===== config.mk =====
export PLATFORM = ihp-sg13g2
export DESIGN_NAME = modn_counter_chain
export DESIGN_NICKNAME = d
export VERILOG_FILES = /design/src/rtl/modn_pkg.sv /design/src/rtl/modn_digit.sv /design/src/rtl/modn_counter_chain.sv
export SDC_FILE = /design/constraint.sdc
export NUM_CORES = 1
export LEC_CHECK = 0
export BUFFER_PORTS_ARGS = -buffer_cell sg13g2_buf_4
export CAP_MARGIN = 20
export CORE_MARGIN = 17
export CORE_UTILIZATION = 40
export CTS_BUF_LIST = sg13g2_buf_2
export DETAILED_ROUTE_END_ITERATION = 6
export SYNTH_ARGS = -nofsm -noshare
export SYNTH_HDL_FRONTEND = slang
export SYNTH_SLANG_ARGS = --single-unit

===== constraint.sdc =====
create_clock -name clk -period 1.8 [get_ports clk]
set_input_delay 0.36 -clock clk [delete_from_list [all_inputs] [get_ports clk]]
set_output_delay 0.36 -clock clk [all_outputs]
set_load 0.03 [all_outputs]

===== src/rtl/modn_pkg.sv =====
// Shared constants and helpers for the cascaded modulo-N counter.
package modn_pkg;

  localparam int DEFAULT_MODULUS = 10;
  localparam int DEFAULT_DIGITS  = 4;

  // Bits needed to hold 0..n-1, never less than one bit.
  function automatic int clog2_min1(input int n);
    return (n <= 2) ? 1 : $clog2(n);
  endfunction

endpackage


===== src/rtl/modn_digit.sv =====
// One modulo-MODULUS digit: parallel load with clamping, single up/down step.
module modn_digit #(
  parameter int MODULUS = 10,
  parameter int DW      = 4
) (
  input  logic          clk,
  input  logic          reset_n,
  input  logic          load,
  input  logic [DW-1:0] load_digit,
  input  logic          step,
  input  logic          up_dn,
  output logic [DW-1:0] digit,
  output logic          at_max,
  output logic          at_min
);

  localparam logic [DW-1:0] MAX_VAL = DW'(MODULUS - 1);

  // Out-of-range load values saturate to the largest legal digit.
  function automatic logic [DW-1:0] clamp_digit(input logic [DW-1:0] v);
    return (v > MAX_VAL) ? MAX_VAL : v;
  endfunction

  assign at_max = (digit == MAX_VAL);
  assign at_min = (digit == '0);

  // Digit register: load wins over step; step wraps within 0..MODULUS-1.
  always_ff @(posedge clk or negedge reset_n) begin
    if (!reset_n) begin
      digit <= '0;
    end else if (load) begin
      digit <= clamp_digit(load_digit);
    end else if (step) begin
      if (up_dn) digit <= at_max ? '0 : digit + 1'b1;
      else       digit <= at_min ? MAX_VAL : digit - 1'b1;
    end
  end

endmodule


===== src/rtl/modn_counter_chain.sv =====
// Cascaded modulo-N up/down counter with load, saturate mode, tc and wrap pulse.
module modn_counter_chain
  import modn_pkg::*;
#(
  parameter int DIGITS   = DEFAULT_DIGITS,
  parameter int MODULUS  = DEFAULT_MODULUS,
  parameter int SATURATE = 0
) (
  input  logic                                         clk,
  input  logic                                         reset_n,
  input  logic                                         en,
  input  logic                                         up_dn,
  input  logic                                         load,
  input  logic [DIGITS*modn_pkg::clog2_min1(MODULUS)-1:0] load_val,
  output logic [DIGITS*modn_pkg::clog2_min1(MODULUS)-1:0] count,
  output logic                                         tc,
  output logic                                         wrap
);

  localparam int DW  = clog2_min1(MODULUS);
  localparam bit SAT = (SATURATE != 0);

  // pre_max[i] / pre_min[i]: every digit below i sits at its extreme.
  logic [DIGITS:0]   pre_max;
  logic [DIGITS:0]   pre_min;
  logic [DIGITS-1:0] at_max;
  logic [DIGITS-1:0] at_min;
  logic [DIGITS-1:0] step;
  logic              hold;

  assign pre_max[0] = 1'b1;
  assign pre_min[0] = 1'b1;

  for (genvar i = 0; i < DIGITS; i++) begin : g_digit
    assign pre_max[i+1] = pre_max[i] & at_max[i];
    assign pre_min[i+1] = pre_min[i] & at_min[i];
    assign step[i]      = en & ~hold & (up_dn ? pre_max[i] : pre_min[i]);

    modn_digit #(
      .MODULUS (MODULUS),
      .DW      (DW)
    ) u_digit (
      .clk        (clk),
      .reset_n    (reset_n),
      .load       (load),
      .load_digit (load_val[i*DW +: DW]),
      .step       (step[i]),
      .up_dn      (up_dn),
      .digit      (count[i*DW +: DW]),
      .at_max     (at_max[i]),
      .at_min     (at_min[i])
    );
  end

  // tc flags that the coming edge would cross the extreme in the current direction.
  assign tc   = en & (up_dn ? pre_max[DIGITS] : pre_min[DIGITS]);
  // In saturate mode the whole chain freezes at the extreme instead of wrapping.
  assign hold = SAT & tc;

  // Wrap pulse: one cycle after an enabled edge that rolled over the extreme.
  always_ff @(posedge clk or negedge reset_n) begin
    if (!reset_n) wrap <= 1'b0;
    else          wrap <= ~load & tc & ~SAT;
  end

endmodule


==> metrics.csv, run 1 <==
stage,metric,value,unit
timing,Worst Skew,0.0137,ns
routing,Metal2 Wirelength,2.91,mm
synth,area share of the largest cell type after synthesis,0.302,
timing,worst slew pin tran,0.275,ns
critical_path,CP Buf/Inv Count,1,
global_route,pin count of the biggest net entering global routing,9,
timing,final setup violation count,0,
critical_path,CP max stage cell,dfrbpq_1,
critical_path,Setup crit start kind,register,
die,area of the core,6550,µm²
synth,Synth Flop Type,dfrbpq_1,
critical_path,crit path DAT,1.26,ns
timing,final setup TNS,0,ns
job,Max-Cap Viols,0,
placed_design,DP HPWL,4.74,mm
critical_path,"slowest stage delay, CP",0.23,ns
power_and_ir_drop,Peak supply drop,0.00349,V
critical_path,Reg2Reg Launch Point,g_digit[0].u_digit.digit[3],
die,Die Wd,117,µm
routing,DR top layer,Metal4,
critical_path,R2R cell count,8,
clock_tree,CTS H-tree lvls,2,
routing,Vias/cell,6.16,
clock_tree,# hold bufs at CTS,0,
die,die height,117,µm
critical_path,"CP delay by family, top",simple AND/OR/NAND/NOR gates,
synth,"Net Count, Synth",227,
routing,DRC,0,
placed_design,# port buffers,38,
clock_tree,Clock transition at path regs,0.05,ns
clock_tree,Root Buffer,buf_2,
routing,WL Metal3,2.83,mm
routing,final WL,5.94,mm
clock_tree,cts bufs inserted,5,
timing,crit path time final,1.62,ns
clock_tree,CTS Buffer Depth,2,
routing,WL per Instance,22.6,µm
layout,fill count,408,
synth,Yosys cell types,30,
synth,multiplexer area fraction after synthesis,0.0395,
global_route,vias in the first global route,1655,
die,IO Count,39,
synth,xor and xnor area share after synthesis,0.0368,
hold_path,Hold Path Class,input pin to register,
critical_path,"Req. time, crit path",1.44,ns
die,Tapcell Cnt,0,
critical_path,critical-path cell list,nor4_2 > and4_1 > and2_1 > nand2_1 > a21oi_1 > buf_4,
routing,via count,1620,
power_and_ir_drop,Pleak,215,nW
clock_tree,"Clk Latency, worst-skew pair",0.19,ns
synth,synthesized area,2760,µm²
routing,post-route ant nets,0,
critical_path,critical setup path kind,register to output port,
timing,final worst path period share,0.902,
synth,post-synthesis compound-gate area fraction,0.223,
layout,share of layout cells above drive strength 1,0.171,
clock_tree,TritonCTS Sinks,17,
clock_tree,CTS tree,built,
run_status,status,finished clean,
synth,largest area contributor in the netlist,dfrbpq_1,
timing,RSZ-0062 raised after global routing,no,
synth,register area share after synthesis,0.302,
hold_path,Min-Delay Path Depth,3,
timing,max frequency,616,MHz
routing,routed length on Metal4,202,µm
clock_tree,Post-CTS Setup Bufs,0,
layout,Nets,283,
timing,"Slew Viols, Final",0,
clock_tree,post-CTS resize count,0,
die,DIE AREA,13700,µm²
die,Starting Density,0.421,
critical_path,Worst setup EP type,output port,
placed_design,gpl congestion,0.506,
global_route,GRT overflow,0,
hold_path,Worst Hold Launch,load_val[5],
placed_design,Area after DPL,3300,µm²
critical_path,Levels on crit path,6,
synth,leading post-synthesis cells by cell area,"dfrbpq_1 (30%), o21ai_1 (8.5%), nor2_1 (5.5%)",
synth,simple-gate portion of the synthesized area,0.310,
layout,Antenna diodes,0,
synth,Ys Warns,1,
power_and_ir_drop,Pwr Density,311,nW/µm²
critical_path,CP Max Fanout,6,
routing,First DRT Iteration DRCs,109,
critical_path,CP startpoint,g_digit[0].u_digit.digit[0],
layout,Final Cell Area,3370,µm²
global_route,All-Layer GR Usage,0.0621,
timing,slew margin rel.,0.890,
global_route,global-route wire length before repair,9.84,mm
synth,synthesized instance count,206,
layout,Syn-to-layout area delta,22.0,%
die,num rows,21,
timing,pins over their fanout limit,0,
synth,Yosys reg bits,17,
timing,endpoints failing hold,0,
global_route,initial antenna violation count,0,
routing,Initial DRT Pass Iterations,4,
synth,largest family of logic cells by synthesized area,simple AND/OR/NAND/NOR gates,
synth,Avg Inst Size Synth,13.4,µm²
==> synthesized netlist by cell type, types with 5 or more instances <==
cell       n
nor4_1     8
a221oi_1   7
dfrbpq_1  17
nand3b_1   6
buf_1      7
nand3_1    8
inv_1      9
a21oi_1   12
mux2_1     6
a22oi_1   11
nand2b_1  11
o21ai_1   26
xnor2_1    5
nor2_1    21
and2_1     7
nor3_1     6
nand2_1   12
==> worst min-delay path: stages <==
cell and delay [ns]:
buf_4 0.06, nand2_1 0.03, o21ai_1 0.04
==> path summary, 6_finish.rpt <==
| kind | end | slack [ns] |
|---|---|---|
| min in group asynchronous | g_digit[0].u_digit.digit[0] | 0.35 |
| min reg2reg | g_digit[0].u_digit.digit[3] | 0.41 |
| max reg2reg | g_digit[2].u_digit.digit[1] | 0.38 |
| min | g_digit[1].u_digit.digit[1] | 0.33 |
| max | tc | 0.18 |
| max in group asynchronous | g_digit[3].u_digit.digit[3] | 1.15 |
==> final cells by class <==
type | count | area [µm²] | share of cell area
clock buffers | 5 | 45.4 | 0.0135
clock inverters | 3 | 16.3 | 0.00485
inverters | 9 | 49.0 | 0.0146
multi-input cells | 165 | 1680 | 0.500
flip-flops and latches | 17 | 833 | 0.247
repair buffers | 64 | 740 | 0.220
==> registers in the layout, summed over array words and instances, names as in the netlist <==
register               count
g_digit.u_digit.digit     16
wrap                       1
==> per-layer routing <==
layer	track usage	vias up
Metal3	0.101	36
Metal1	-	862
Metal5	0	-
Metal4	0	0
Metal2	0.154	722
==> power breakdown <==
group	switching [mW]	internal, mW
clock network	0.0882	0.0602
logic	0.177	0.146
registers	0.0314	0.544
total	0.296	0.750
==> logic make-up after synthesis <==
group,Yosys count
simple gates,92
compound gates,60
buf+inv,24
flops,17
xor+xnor,7
mux,6
==> placed cells by master, fill, tap and decap left out, types with 8 or more instances in the layout <==
cell and count:
dfrbpq_1 17, nor2_1 21, buf_1 26, a21oi_1 12
a22oi_1 11, nor4_1 8, nand3_1 8, inv_1 12
nand2_1 12, buf_4 38, nand2b_1 11, o21ai_1 26
==> through the flow <==
step                      hold WS [ns]  cells  power, mW  worst slack [ns]   util
final                            0.331    263       1.05             0.176  0.514
after global routing             0.306    263       1.11            0.0321  0.514
after floorplan                  0.448    206      0.800             0.332      -
after CTS                        0.321    263       1.05             0.144  0.514
after detailed placement         0.399    255      0.906             0.171  0.504
after global placement           0.403    255      0.905             0.221  0.504
Note: power is estimated with default switching activity, not from simulation.
==> run 2: changes to the inputs <==
- BUFFER_PORTS_ARGS: -buffer_cell sg13g2_buf_4 -> default
- DONT_BUFFER_PORTS: default -> 1
- GPL_ROUTABILITY_DRIVEN: default -> 0
==> metrics.csv, run 2 (synthesized netlist as in run 1, its figures left out) <==
stage,metric,value,unit
run_status,status,finished clean,
power_and_ir_drop,Pleak,241,nW
timing,max frequency,606,MHz
job,Max-Cap Viols,0,
timing,RSZ-0062 raised after global routing,no,
layout,Final Util,0.421,
layout,Nets,237,
critical_path,"Req. time, crit path",1.44,ns
routing,WL Metal3,2.86,mm
die,Die Wd,117,µm
global_route,initial antenna violation count,0,
global_route,global-route wire length before repair,9.36,mm
timing,"Slew Viols, Final",0,
clock_tree,cts bufs inserted,5,
timing,final setup TNS,0,ns
timing,crit path time final,1.65,ns
clock_tree,Root Buffer,buf_2,
routing,post-route ant nets,0,
die,die height,117,µm
die,IO Count,39,
power_and_ir_drop,Peak supply drop,0.00267,V
global_route,GRT overflow,0,
die,Tapcell Cnt,0,
routing,final WL,5.83,mm
clock_tree,CTS H-tree lvls,2,
routing,Initial DRT Pass Iterations,4,
timing,endpoints failing hold,0,
routing,via count,1492,
placed_design,# port buffers,0,
layout,"commonest non-fill, non-tap cell in the layout",o21ai_1,
routing,DRC,0,
die,area of the core,6550,µm²
power_and_ir_drop,Pwr Density,352,nW/µm²
clock_tree,Clock transition at path regs,0.06,ns
die,DIE AREA,13700,µm²
timing,final setup violation count,0,
timing,slew margin rel.,0.881,
timing,worst slew pin tran,0.299,ns
critical_path,critical setup path kind,register to output port,
routing,First DRT Iteration DRCs,101,
routing,WL per Instance,26.8,µm
clock_tree,# hold bufs at CTS,0,
layout,most frequent cells in the layout,"o21ai_1 (26), nor2_1 (21), buf_1 (18)",
hold_path,Hold Path Class,input pin to register,
timing,Final WS setup,0.149,ns
timing,Worst Skew,0.00562,ns
layout,Syn-to-layout area delta,-0.132,%
placed_design,pre-CTS WS,0.253,ns
layout,Largest Register,g_digit.u_digit.digit,
layout,Largest register FFs,16,
layout,fill count,436,
clock_tree,Post-CTS Setup Bufs,0,
global_route,All-Layer GR Usage,0.0600,
layout,top flop regs,"g_digit.u_digit.digit (16), wrap (1)",
clock_tree,TritonCTS Sinks,17,
clock_tree,CTS tree,built,
timing,final worst path period share,0.917,
layout,Final Cell Area,2760,µm²
placed_design,Area after DPL,2690,µm²
clock_tree,post-CTS resize count,0,
timing,pins over their fanout limit,0,
die,num rows,21,
routing,routed length on Metal4,131,µm
layout,share of layout cells above drive strength 1,0.0323,
clock_tree,CTS Buffer Depth,2,
global_route,vias in the first global route,1511,
critical_path,CP Max Fanout,6,
clock_tree,"Clk Latency, worst-skew pair",0.20,ns
global_route,pin count of the biggest net entering global routing,34,
critical_path,Setup crit start kind,register,
routing,Vias/cell,6.88,
placed_design,DP HPWL,4.37,mm
critical_path,Worst setup EP type,output port,
critical_path,crit path DAT,1.29,ns
die,Starting Density,0.421,
timing,hold slack,0.237,ns
layout,Antenna diodes,0,
routing,Metal2 Wirelength,2.84,mm
-- run 2: cell count changes in the layout (fill, tap and decap cells not counted) --
cell,change
buf_4,-38
buf_1,-8
-- run 2: area by class of cell --
| type | count | area [µm²] | share of cell area |
|---|---|---|---|
| timing repair buffer | 18 | 131 | 0.0474 |
| multi-input combinational | 165 | 1680 | 0.610 |
| inverter | 9 | 49.0 | 0.0178 |
| sequential | 17 | 833 | 0.302 |
| clock buffer | 5 | 45.4 | 0.0165 |
| clock inverter | 3 | 16.3 | 0.00592 |
-- run 2: worst paths after layout --
check,startpoint,end,slack (ns),cells past startpoint
max in group asynchronous,reset_n,g_digit[3].u_digit.digit[0],1.52,0
worst min-delay path,load,g_digit[3].u_digit.digit[2],0.24,1
min in group asynchronous,reset_n,g_digit[0].u_digit.digit[0],0.25,0
worst min register to register,g_digit[1].u_digit.digit[3],g_digit[1].u_digit.digit[3],0.44,2
worst max-delay path,g_digit[0].u_digit.digit[0],tc,0.15,6
worst max register to register,g_digit[0].u_digit.digit[0],g_digit[2].u_digit.digit[3],0.40,7
-- run 2: stage by stage --
stage / std cells / power [mW]
final: 217 / 0.971
after global routing: 217 / 1.03
after CTS: 217 / 0.976
after detailed placement: 209 / 0.820
after global placement: 209 / 0.819
after floorplan: 206 / 0.800
-- run 2: critical path: stages, from the launching register on --
cell and delay (ns):
dfrbpq_1 0.25, nor4_2 0.20, and4_1 0.23, and2_1 0.12, nand2_1 0.06, a21oi_1 0.07
buf_1 0.17
-- run 2: per-layer routing --
metal   up-vias  part of all wire  global-route usage
Metal5        -                 0                   0
Metal1      773                 -                   -
Metal4        0             0.022                   0
Metal2      684              0.49               0.141
Metal3       35              0.49               0.103
-- run 2: power by group --
group,internal [mW],switching (mW)
Clock,0.0604,0.0972
Sequential,0.544,0.0485
Combinational,0.0899,0.131
